$ cat config.mk
export PLATFORM = asap7
export DESIGN_NAME = rc_servo_frame_scheduler
export DESIGN_NICKNAME = d
export VERILOG_FILES = /design/src/rtl/rc_servo_pkg.sv /design/src/rtl/servo_tick_gen.sv /design/src/rtl/rc_servo_frame_scheduler.sv
export SDC_FILE = /design/constraint.sdc
export NUM_CORES = 1
export LEC_CHECK = 0
export ABC_AREA = 0
export BUFFER_PORTS_ARGS = -buffer_cell BUFx2_ASAP7_75t_R
export CAP_MARGIN = 20
export CORE_ASPECT_RATIO = 1.25
export CORE_MARGIN = 1
export CORE_UTILIZATION = 50
export CORNER = TC
export DETAILED_ROUTE_END_ITERATION = 8
export PLACE_DENSITY = 0.7
export SETUP_SLACK_MARGIN = 50.0
export SLEW_MARGIN = 20
export SYNTH_ARGS = -nofsm -noshare
export SYNTH_HDL_FRONTEND = slang
export SYNTH_SLANG_ARGS = --single-unit
$ cat constraint.sdc
# times in ps, capacitances in fF
create_clock -name clk_i -period 570 [get_ports clk_i]
set_input_delay 28.5 -clock clk_i [delete_from_list [all_inputs] [get_ports clk_i]]
set_output_delay 28.5 -clock clk_i [all_outputs]
set_load 2 [all_outputs]
$ cat src/rtl/rc_servo_pkg.sv
// Shared types and default timing for the RC servo frame scheduler.
package rc_servo_pkg;

  // Default timing: 1 us tick at 10 MHz, 20 ms frame, 1.0 ms .. 2.02 ms pulses.
  localparam int unsigned CLK_DIV_DEF     = 10;
  localparam int unsigned FRAME_TICKS_DEF = 20000;
  localparam int unsigned MIN_TICKS_DEF   = 1000;
  localparam int unsigned STEP_TICKS_DEF  = 4;
  localparam int unsigned POS_W_DEF       = 8;
  localparam int unsigned SLEW_STEP_DEF   = 4;

  // Axis lanes share one width counter; lane order is also pulse order.
  localparam int unsigned NUM_AXES = 2;
  localparam int unsigned AXIS_X   = 0;
  localparam int unsigned AXIS_Y   = 1;

  typedef enum logic [2:0] {
    ST_IDLE    = 3'd0,
    ST_LOAD    = 3'd1,
    ST_PULSE_X = 3'd2,
    ST_PULSE_Y = 3'd3,
    ST_GAP     = 3'd4
  } frame_state_e;

  // Pulse width in ticks for a position command.
  function automatic int unsigned width_ticks(
    input int unsigned pos,
    input int unsigned min_ticks  = MIN_TICKS_DEF,
    input int unsigned step_ticks = STEP_TICKS_DEF
  );
    return min_ticks + pos * step_ticks;
  endfunction

endpackage

$ cat src/rtl/servo_tick_gen.sv
// CLK_DIV prescaler: one-cycle tick every CLK_DIV clocks, restartable via clear_i.
module servo_tick_gen #(
  parameter int unsigned CLK_DIV = 10
) (
  input  logic clk_i,
  input  logic reset_i,
  input  logic clear_i,
  output logic tick_o
);

  localparam int unsigned      CNT_W    = (CLK_DIV > 1) ? $clog2(CLK_DIV) : 1;
  localparam logic [CNT_W-1:0] CNT_LAST = CNT_W'(CLK_DIV - 1);

  logic [CNT_W-1:0] cnt_q, cnt_d;

  assign tick_o = (cnt_q == CNT_LAST);

  // Wrap on the tick; a clear restarts the period so the next tick is a full CLK_DIV away.
  always_comb begin
    cnt_d = tick_o ? '0 : cnt_q + CNT_W'(1);
    if (clear_i) cnt_d = '0;
  end

  // Prescaler count register.
  always_ff @(posedge clk_i) begin
    if (reset_i) cnt_q <= '0;
    else         cnt_q <= cnt_d;
  end

endmodule

$ cat src/rtl/rc_servo_frame_scheduler.sv
// X/Y servo frame scheduler: one shared width counter, X pulse then Y pulse then gap,
// fixed LOAD-to-LOAD period. Commands land in per-axis shadow regs and are applied at LOAD.
// Optional build macro SERVO_SLEW_LIMIT_EN: active position steps toward shadow by at
// most SLEW_STEP per frame instead of jumping.
module rc_servo_frame_scheduler
  import rc_servo_pkg::*;
#(
  parameter int unsigned CLK_DIV     = CLK_DIV_DEF,
  parameter int unsigned FRAME_TICKS = FRAME_TICKS_DEF,
  parameter int unsigned MIN_TICKS   = MIN_TICKS_DEF,
  parameter int unsigned STEP_TICKS  = STEP_TICKS_DEF,
  parameter int unsigned POS_W       = POS_W_DEF,
  parameter int unsigned SLEW_STEP   = SLEW_STEP_DEF
) (
  input  logic             clk_i,
  input  logic             reset_i,
  input  logic             enable_i,
  input  logic [POS_W-1:0] pos_x_i,
  input  logic             pos_x_valid_i,
  output logic             pos_x_ready_o,
  input  logic [POS_W-1:0] pos_y_i,
  input  logic             pos_y_valid_i,
  output logic             pos_y_ready_o,
  output logic             pwm_x_o,
  output logic             pwm_y_o,
  output logic             frame_start_o
);

  localparam int unsigned      W_MAX      = width_ticks((1 << POS_W) - 1, MIN_TICKS, STEP_TICKS);
  localparam int unsigned      WID_W      = $clog2(W_MAX + 1);
  localparam int unsigned      FRAME_CLKS = FRAME_TICKS * CLK_DIV;
  localparam int unsigned      FCNT_W     = $clog2(FRAME_CLKS);
  localparam logic [POS_W-1:0] POS_CENTRE = {1'b1, {(POS_W-1){1'b0}}};

  // Both pulses must fit inside one frame with room for the gap decision.
  if (2 * W_MAX >= FRAME_TICKS) begin : g_frame_too_short
    $error("rc_servo_frame_scheduler: 2*W(max)=%0d must be < FRAME_TICKS=%0d", 2 * W_MAX, FRAME_TICKS);
  end
  if (CLK_DIV < 2 || SLEW_STEP == 0) begin : g_bad_cfg
    $error("rc_servo_frame_scheduler: CLK_DIV must be >= 2 and SLEW_STEP > 0");
  end

  frame_state_e state_q, state_d;
  logic [WID_W-1:0]  wcnt_q, wcnt_d;
  logic [FCNT_W-1:0] fcnt_q, fcnt_d;
  logic              pwm_x_q, pwm_x_d, pwm_y_q, pwm_y_d;
  logic              tick, tick_clr, in_load;
  logic [WID_W-1:0]  width_x_load, width_y_load;

  logic [NUM_AXES-1:0][POS_W-1:0] cmd_pos, active_pos, active_nxt;
  logic [NUM_AXES-1:0]            cmd_valid;

  assign in_load   = (state_q == ST_LOAD);
  assign cmd_pos   = {pos_y_i, pos_x_i};
  assign cmd_valid = {pos_y_valid_i, pos_x_valid_i};

  // Prescaler restarts in LOAD so every pulse begins on a fresh tick period.
  assign tick_clr = ~enable_i | (state_q == ST_IDLE) | in_load;

  servo_tick_gen #(
    .CLK_DIV (CLK_DIV)
  ) u_tick (
    .clk_i   (clk_i),
    .reset_i (reset_i),
    .clear_i (tick_clr),
    .tick_o  (tick)
  );

  for (genvar a = 0; a < NUM_AXES; a++) begin : g_axis
    logic [POS_W-1:0] shadow_q, shadow_d, active_q, active_d;
    logic             accept;

    assign accept        = cmd_valid[a] & ~in_load;
    assign active_pos[a] = active_q;
    assign active_nxt[a] = active_d;

    // Shadow holds the newest accepted command; active only moves in LOAD.
    always_comb begin
      shadow_d = accept ? cmd_pos[a] : shadow_q;
      active_d = active_q;
`ifdef SERVO_SLEW_LIMIT_EN
      if (in_load) begin
        if (shadow_q > active_q)
          active_d = (shadow_q - active_q > POS_W'(SLEW_STEP)) ? active_q + POS_W'(SLEW_STEP) : shadow_q;
        else if (shadow_q < active_q)
          active_d = (active_q - shadow_q > POS_W'(SLEW_STEP)) ? active_q - POS_W'(SLEW_STEP) : shadow_q;
      end
`else
      if (in_load) active_d = shadow_q;
`endif
    end

    // Per-axis position registers; reset parks the servo at centre.
    always_ff @(posedge clk_i) begin
      if (reset_i) begin
        shadow_q <= POS_CENTRE;
        active_q <= POS_CENTRE;
      end else begin
        shadow_q <= shadow_d;
        active_q <= active_d;
      end
    end
  end

  // X width uses the value being latched this LOAD; Y width is read when X ends.
  assign width_x_load = WID_W'(width_ticks(32'(active_nxt[AXIS_X]), MIN_TICKS, STEP_TICKS));
  assign width_y_load = WID_W'(width_ticks(32'(active_pos[AXIS_Y]), MIN_TICKS, STEP_TICKS));

  // Frame sequencing: counts ticks for pulse widths and clocks for the frame period.
  always_comb begin
    state_d = state_q;
    wcnt_d  = wcnt_q;
    fcnt_d  = fcnt_q + FCNT_W'(1);
    if (!enable_i) begin
      state_d = ST_IDLE;
      wcnt_d  = '0;
      fcnt_d  = '0;
    end else begin
      case (state_q)
        ST_IDLE: begin
          state_d = ST_LOAD;
          fcnt_d  = '0;
        end
        ST_LOAD: begin
          state_d = ST_PULSE_X;
          wcnt_d  = width_x_load;
          fcnt_d  = '0;
        end
        ST_PULSE_X: begin
          if (tick) begin
            if (wcnt_q == WID_W'(1)) begin
              state_d = ST_PULSE_Y;
              wcnt_d  = width_y_load;
            end else begin
              wcnt_d = wcnt_q - WID_W'(1);
            end
          end
        end
        ST_PULSE_Y: begin
          if (tick) begin
            if (wcnt_q == WID_W'(1)) begin
              state_d = ST_GAP;
              wcnt_d  = '0;
            end else begin
              wcnt_d = wcnt_q - WID_W'(1);
            end
          end
        end
        ST_GAP: begin
          // fcnt is 0 in the cycle after LOAD, so this lands the next LOAD FRAME_CLKS after the last.
          if (fcnt_q == FCNT_W'(FRAME_CLKS - 2)) state_d = ST_LOAD;
        end
        default: state_d = ST_IDLE;
      endcase
    end
    pwm_x_d = (state_d == ST_PULSE_X);
    pwm_y_d = (state_d == ST_PULSE_Y);
  end

  // FSM, counters and registered pwm pins.
  always_ff @(posedge clk_i) begin
    if (reset_i) begin
      state_q <= ST_IDLE;
      wcnt_q  <= '0;
      fcnt_q  <= '0;
      pwm_x_q <= 1'b0;
      pwm_y_q <= 1'b0;
    end else begin
      state_q <= state_d;
      wcnt_q  <= wcnt_d;
      fcnt_q  <= fcnt_d;
      pwm_x_q <= pwm_x_d;
      pwm_y_q <= pwm_y_d;
    end
  end

  assign pwm_x_o       = pwm_x_q;
  assign pwm_y_o       = pwm_y_q;
  assign frame_start_o = in_load;
  assign pos_x_ready_o = ~in_load;
  assign pos_y_ready_o = ~in_load;

endmodule

==> results.env, run 1 <==
CRITICAL_PATH.TOP_DELAY_FAMILY='compound AO/OA/AOI/OAI gates'
R2R_START='state_q[0]'
YOSYS.AREA.TOP_TYPE_SHARE_PCT=39.7
SYNTH.AREA.TOP_CELLS='DFFHQNx1_ASAP7_75t_R 40%, NAND2x1_ASAP7_75t_R 7.4%, OA211x2_ASAP7_75t_R 7.1%'
FILLER_CELL_COUNT=540
REG2REGPATHDEPTH=7
GRT.OVERFLOW.TOTAL=0
ROUTED_VIA_DENSITY=6.66
WORST_R2R_ENDPOINT='wcnt_q[4]'
FINALWORSTSETUPSLACK_PS=158
TIMING.SETUP.CRITICAL_PATH_CLASS='register to register'
TIMING.CRITICAL_PATH.SLOWEST_STAGE_CELL='DFFHQNx1_ASAP7_75t_R'
WL_UM=848
CP_DATA_REQUIRED_TIME_PS=629
GRT_PASS1_WL_UM=1450
CLOCK_SINK_COUNT=69
CRIT_BUF_INV=2
YS_FF_LATCH=69
GRT_PASS1_VIAS=3235
SYNTH_COMB_AREA_LEADER='simple AND/OR/NAND/NOR gates'
FINALMAXSLEWVIOLATIONS=0
SYNTH.YOSYS.WARNINGS=1
PEAKVDDDROP_mV=1.61
INITIAL_CORE_UTIL_PCT=51.1
TIMING.FINAL.HOLD_VIOLATIONS=0
DIE_AREA_UM2=146
SYNTH_XOR_AREA_SHARE_PCT=5.38
TIMING.REG2REG.SETUP_SLACK_PS=158
UNREPAIRED_SETUP_ENDPOINTS_AFTER_GLOBAL_ROUTING='no'
WHS_PATH_DEPTH=3
MIN_PERIOD_PS=412
FINAL-SEQ-AREA_UM2=20.1
MULTI_INPUT_COMB_AREA_UM2=27.7
FLOORPLAN.ROWS=41
NUMBER_OF_UNIQUE_STANDARD_CELL_TYPES_USED_BY_SYNTHESIS=34
SYN_AVG_CELL_AREA_UM2=0.132
DP_SLACK_PS=163
NUMBER_OF_MAX_CAP_VIOLATIONS=0
PLACE_CONGESTION=0.546
VIA_COUNT=3359
RELSLEWSLACK_PCT=49.5
SYNTH.NET_COUNT=405
DPL.HPWL_UM=613
NETLIST.TOP_CELL.BY_AREA='DFFHQNx1_ASAP7_75t_R'
YOSYS.CELL_COUNT.TOP_TYPE='DFFHQNx1_ASAP7_75t_R'
POST_CTS.REPAIR.SETUP_BUFFERS=0
TIMING.FMAX_MHz=2420
WORSTSETUPSTARTPOINTTYPE='register'
POST-ROUTE-PERIOD-UTIL_PCT=72.4
WORSTMARGINPINSLEW_PS=162
DRT-WIRELENGTH-PER-CELL_UM=1.68
FINAL_UTIL_PCT=56.7
SYNTH_SIMPLE_GATE_AREA_SHARE_PCT=27.2
FINAL-INSTANCE-COUNT-EXCL-FILL=504
DIE_EXTENT_IN_X_UM=11.0
IOPINCOUNT=26
CTS_BUFFER_COUNT=9
POST_SYNTH_INST_COUNT=384
PATH_CLK_SLEW_PS=24
CRITPATHCAPTURETYPE='register'
SYNTH.CELL_AREA_UM2=50.7
MAX-CLOCK-PATH-BUFFERS=2
FINALSETUPVIOLCOUNT=0
YOSYSSEQAREASHARE_PCT=39.7
CLK_TREE_ROOT_CELL='BUFx4_ASAP7_75t_R'
NUM-NETS-FINAL=438
HOLDCRITPATHCLASS='primary input to register'
DIEHEIGHT_UM=13.3
WORST-PATH-MAX-FANOUT=34
RUN_STATUS='complete, no violations'
LEAKAGE_nW=49.0
GRT_USAGE_PCT=7.49
MAX_STAGE_DELAY_PS=86
TRITONCTS='built'
DRT_ITER0_MARKERS=80
TNS_PS=0
CLOCK_LATENCY_PS=62
NUMPLACEDINSTANCES=471
SYNTH_COMPOUND_GATE_AREA_SHARE_PCT=22.2
POST_SYNTH_FA_HA_MAJ_AREA_FRACTION_PCT=0
SYNTH.TOP_CELLS.BY_COUNT='69 x DFFHQNx1_ASAP7_75t_R, 43 x NAND2x1_ASAP7_75t_R, 34 x AND3x1_ASAP7_75t_R'
BUFFER_PORTS.INSERTED=25
MAXIMUM_NUMBER_OF_PINS_ON_ONE_NET_BEFORE_GLOBAL_ROUTE_REPAIR=35
ROUTE.DETAILED.DRC=0
WHS_ENDPOINT='g_axis[0].active_q[1]'
DRTANTENNAVIOLNETS=0
DIODES=0
TOTALPOWERFINAL_mW=0.300
FINALCLOCKSKEW_PS=3.92
CORE_BOX_AREA_UM2=99.2
CTS.HTREE.LEVELS=3
SYNTH-MAIN-FF-CELL='DFFHQNx1_ASAP7_75t_R'
HOLDCRITSTARTPOINT='reset_i'
POWER.DENSITY_nW_PER_UM2=5330
CP_DATA_ARRIVAL_TIME_PS=471
SYN2LAYOUT_AREA_GROWTH_PCT=11.0
FIRST_PASS_ITERS=4
POST_ROUTE_CELLS_DRIVE_ABOVE_1_SHARE_PCT=37.4
ASYNC_RESET_FF_SHARE_PCT=0
CP_CELL_SEQUENCE='INVx1 > AND2x2 > INVx2 > AO21x1 > XOR2x2 > AO222x2 > OA211x2'
## metrics by stage
step | hold slack, ps | area [um^2]
finish | 2.58 | 56.2
global route | 0.768 | 56.2
CTS | 1.93 | 56.2
detailed placement | 52.5 | 53.3
global placement | 51.9 | 53.3
floorplan | 25.9 | 50.7
## sequential cells by signal, indices dropped and copies added, names as in the netlist
register and cells:
fcnt_q 18, g_axis.shadow_q 16, g_axis.active_q 15, wcnt_q 11, u_tick.cnt_q 4, state_q 3, pwm_x_o 1, pwm_y_o 1
## power breakdown
part	internal [mW]	leakage, nW	switching [mW]	total, mW
Combinational	0.0262	31.7	0.0221	0.0483
Clock	0.0428	1.95	0.0535	0.0962
Sequential	0.150	15.3	0.00535	0.155
Total	0.219	49.0	0.0809	0.300
## area by class of cell
cell class,count,area share (%)
timing repair buffer,42,5.45
multi-input combinational,266,49.3
clock buffer,11,2.20
clock inverter,5,0.700
sequential,69,35.8
tap,82,4.25
inverter,29,2.28
## worst max path at each step
stage,slack (ps),depth (start not counted),to,startpoint
floorplan,245,6,fcnt_q[14],fcnt_q[0]
global placement,172,6,g_axis[0].shadow_q[7],state_q[0]
detailed placement,163,6,g_axis[0].shadow_q[7],state_q[0]
CTS,158,7,wcnt_q[4],state_q[0]
global route,144,6,g_axis[0].shadow_q[7],state_q[0]
finish,158,7,wcnt_q[4],state_q[0]
## worst reg2reg max path, delay by kind of cell (launching register included)
family	cells	stage delay (ps)
AND/OR/NAND/NOR	1	53
AO/OA/AOI/OAI	3	121
flip-flops	1	86
XOR/XNOR	1	31
buffers and inverters	2	119
## per-layer routing
metal	wire length (um)	share of wire (%)	up-vias	global-route usage [%]
M6	0	0	0	0
M5	23	2.7	0	2.30
M2	340	40	1804	16.2
M3	435	51	113	15.5
M1	-	-	1417	-
M4	49	5.8	25	2.55
M7	0	0	-	0
## placed cells by master (no fill, tap or decap), types with 3 or more instances in the layout
| cell | Yosys | final |
|---|---|---|
| OAI21x1_ASAP7_75t_R | 10 | 10 |
| INVx3_ASAP7_75t_R | 0 | 4 |
| XOR2x2_ASAP7_75t_R | 7 | 7 |
| XNOR2x2_ASAP7_75t_R | 10 | 10 |
| BUFx2_ASAP7_75t_R | 15 | 42 |
| OA21x2_ASAP7_75t_R | 12 | 12 |
| AND4x1_ASAP7_75t_R | 6 | 6 |
| AND3x1_ASAP7_75t_R | 34 | 34 |
| AO32x1_ASAP7_75t_R | 3 | 3 |
| BUFx4_ASAP7_75t_R | 0 | 9 |
| AND2x2_ASAP7_75t_R | 21 | 21 |
| NAND2x1_ASAP7_75t_R | 43 | 43 |
| AO21x1_ASAP7_75t_R | 22 | 22 |
| OR2x2_ASAP7_75t_R | 11 | 11 |
| NOR2x1_ASAP7_75t_R | 4 | 4 |
| OR3x1_ASAP7_75t_R | 15 | 15 |
| OR4x1_ASAP7_75t_R | 3 | 3 |
| AOI21x1_ASAP7_75t_R | 11 | 11 |
| DFFHQNx1_ASAP7_75t_R | 69 | 69 |
| INVx1_ASAP7_75t_R | 28 | 28 |
| OA211x2_ASAP7_75t_R | 31 | 31 |
| OR5x1_ASAP7_75t_R | 3 | 3 |
| AND5x1_ASAP7_75t_R | 3 | 3 |
## logic make-up (layout without fill, tap and decap cells)
| kind of cell | after synthesis | after routing |
|---|---|---|
| AOI/OAI and AO/OA | 99 | 99 |
| xor gates and xnor gates | 17 | 17 |
| buffers and inverters | 49 | 87 |
| DFF | 69 | 69 |
| and+or+nand+nor | 150 | 150 |
## repair_timing
| item | CTS | global route |
|---|---|---|
| hold endpoints to repair | 21 | 0 |
| resized for setup | 0 | 0 |
| hold buffers | 17 | 0 |
Note: power is estimated with default switching activity, not from simulation.
==> inputs of run 2 (changes only) <==
clock period = 410 ps   (was 570 ps; I/O delays follow)
==> run 2 against run 1 <==
Net effect:
- flip-flop and latch count stayed put
- cell count increased by 1.6%
- sequential power grew 39%
- global-route usage increased by 0.098 points
- power grew 49%
- clock skew about the same
- sequential share of layout area decreased by 0.70 points
- final area grew 2.2%
- critical path depth down 2
- routed wire length is 3.2% higher
- die area unchanged
==> results.env, run 2 (same netlist as run 1, synthesis figures left out) <==
CRIT_PATH_FREQUENT_CELL='AND2x2_ASAP7_75t_R'
NUMPLACEDINSTANCES=474
FINAL-SEQ-AREA_UM2=20.1
TRITONCTS='built'
CRITPATHCAPTURETYPE='output pin'
NUMBER_OF_MAX_CAP_VIOLATIONS=0
RELSLEWSLACK_PCT=50.2
REGMOSTFLOPS='fcnt_q'
GRT_USAGE_PCT=7.59
ROUTE.DETAILED.DRC=0
FINAL-INSTANCE-COUNT-EXCL-FILL=512
CP_DATA_REQUIRED_TIME_PS=390
WORSTSETUPSTARTPOINTTYPE='register'
TNS_PS=0
HOLDCRITPATHCLASS='primary input to register'
CTS.HTREE.LEVELS=3
CORE_BOX_AREA_UM2=99.2
WORST-PATH-MAX-FANOUT=21
CP_DATA_ARRIVAL_TIME_PS=324
PEAK_USAGE_LAYER_IN_THE_GLOBAL_ROUTING_REPORT='M2'
DRTANTENNAVIOLNETS=0
LARGESTREGISTERS='fcnt_q: 18 flops, g_axis.shadow_q: 16 flops, g_axis.active_q: 15 flops'
DIEHEIGHT_UM=13.3
RUN_STATUS='complete, no violations'
NUM-NETS-FINAL=447
LEAKAGE_nW=51.1
NET_SWITCHING_FRACTION_OF_THE_POWER_PCT=24.6
MAX_STAGE_DELAY_PS=76
PEAKVDDDROP_mV=3.22
FINALCLOCKSKEW_PS=3.93
PINT_mW=0.336
PLACE_CONGESTION=0.573
MAX_REG_FLOPS=18
MAXIMUM_NUMBER_OF_PINS_ON_ONE_NET_BEFORE_GLOBAL_ROUTE_REPAIR=27
TIMING.SETUP.CRITICAL_PATH_CLASS='register to output pin'
PWR-SHARE-CLK_PCT=36.1
FLOORPLAN.ROWS=41
DIODES=0
FINAL_CELL_MIX='67 x DFFHQNx1_ASAP7_75t_R, 47 x BUFx2_ASAP7_75t_R, 43 x NAND2x1_ASAP7_75t_R, 34 x AND3x1_ASAP7_75t_R, 31 x OA211x2_ASAP7_75t_R'
GRT_PASS1_VIAS=3242
NET_SWITCHING_POWER_mW=0.110
FINALSETUPVIOLCOUNT=0
SEQ_POWER_SHARE_PCT=48.4
POST_ROUTE_CELLS_DRIVE_ABOVE_1_SHARE_PCT=39.1
WL_UM=875
COMB_POWER_SHARE_PCT=15.5
CTS_BUFFER_COUNT=9
LAYOUT_COMMONEST_CELL='DFFHQNx1_ASAP7_75t_R'
DRT-WIRELENGTH-PER-CELL_UM=1.71
TIMING.CRITICAL_PATH.SLOWEST_STAGE_CELL='DFFHQNx2_ASAP7_75t_R'
BUFFER_PORTS.INSERTED=25
INITIAL_CORE_UTIL_PCT=51.1
PATH_CLK_SLEW_PS=23
MAX-CLOCK-PATH-BUFFERS=2
FINALMAXSLEWVIOLATIONS=0
CLOCK_SINK_COUNT=69
TOTALPOWERFINAL_mW=0.445
DRT_ITER0_MARKERS=65
SYN2LAYOUT_AREA_GROWTH_PCT=13.4
CLOCK_LATENCY_PS=63
DPL.HPWL_UM=632
GRT_USE_M3_PCT=15.7
GLOBAL_ROUTE.USAGE.M2_PCT=16.5
DIE_EXTENT_IN_X_UM=11.0
MULTI_INPUT_COMB_AREA_UM2=27.7
ROUTED_VIA_DENSITY=6.64
FIRST_PASS_ITERS=4
IOPINCOUNT=26
CLK_TREE_ROOT_CELL='BUFx4_ASAP7_75t_R'
GROUTE.LAYER.M4.USAGE_PCT=2.61
TIMING.FINAL.HOLD_VIOLATIONS=0
CP_CELL_SEQUENCE='AND2x2 > AND2x2 > INVx4 > BUFx4f > BUFx2'
FILLER_CELL_COUNT=534
TIMING.FMAX_MHz=2900
WORSTMARGINPINSLEW_PS=159
VIA_COUNT=3401
POST-ROUTE-PERIOD-UTIL_PCT=84.1
DIE_AREA_UM2=146
UNREPAIRED_SETUP_ENDPOINTS_AFTER_GLOBAL_ROUTING='no'
MIN_PERIOD_PS=345
GRT_PASS1_WL_UM=1450
POWER.DENSITY_nW_PER_UM2=7760
GRT.OVERFLOW.TOTAL=0
[run 2: changes by cell type in the layout (fill, tap and decap cells not counted), moves of 2 or more]
cell                  previous run  this run
DFFHQNx1_ASAP7_75t_R            69        67
INVx3_ASAP7_75t_R                4         0
BUFx2_ASAP7_75t_R               42        47
DFFHQNx2_ASAP7_75t_R             0         2
BUFx3_ASAP7_75t_R                0         5
[run 2: path summary, 6_finish.rpt]
path              start                     to  slack [ps]  cells after the start
max          state_q[1]          pos_x_ready_o          65                      5
min             reset_i  g_axis[0].shadow_q[7]           4                      3
max reg2reg   fcnt_q[0]             fcnt_q[17]          67                      6
min reg2reg  fcnt_q[11]             fcnt_q[11]          65                      2
[run 2: power groups by stage]
stage | sequential (mW) | combinational (mW) | clock [mW]
6_report | 0.215 | 0.0692 | 0.161
5_1_grt | 0.216 | 0.0726 | 0.168
4_1_cts | 0.215 | 0.0691 | 0.162
3_5_place_dp | 0.224 | 0.0656 | 0
3_3_place_gp | 0.224 | 0.0653 | 0
2_1_floorplan | 0.222 | 0.0580 | 0
[run 2: final cells by class]
cell class / instances / share of cell area, %
Clock inverter: 1 / 0.178
Tap cell: 82 / 4.16
Timing Repair Buffer: 51 / 6.68
Multi-Input combinational cell: 266 / 48.3
Clock buffer: 14 / 3.33
Sequential cell: 69 / 35.1
Inverter: 29 / 2.28
[run 2: through the flow]
step	util, %	hold slack, ps	area [um^2]	setup slack [ps]
floorplan	-	17.9	50.7	84.7
global placement	54.0	43.8	53.6	73.2
detailed placement	54.0	44.5	53.6	66.9
CTS	57.6	1.79	57.1	56.4
global route	57.9	0.942	57.4	52.2
finish	57.9	3.77	57.4	65.3
[run 2: worst max-delay path: cells and delay by family (launching register included)]
kind,cells,cell delay [ps]
buf+inv,3,97
simple gates,2,81
flops,1,76
[run 2: repair_timing]
item	in CTS	in global routing
hold buffers	20	0
setup buffers	0	3
hold endpoints to repair	21	0
setup endpoints to repair	2	2
gates resized for setup	3	2
[run 2: layer usage]
layer	wire length, um	part of all wire (%)	vias to the layer above
M6	0	0	0
M5	21	2.4	0
M7	0	0	-
M3	453	52	129
M4	51	5.8	20
M2	349	40	1818
M1	-	-	1434
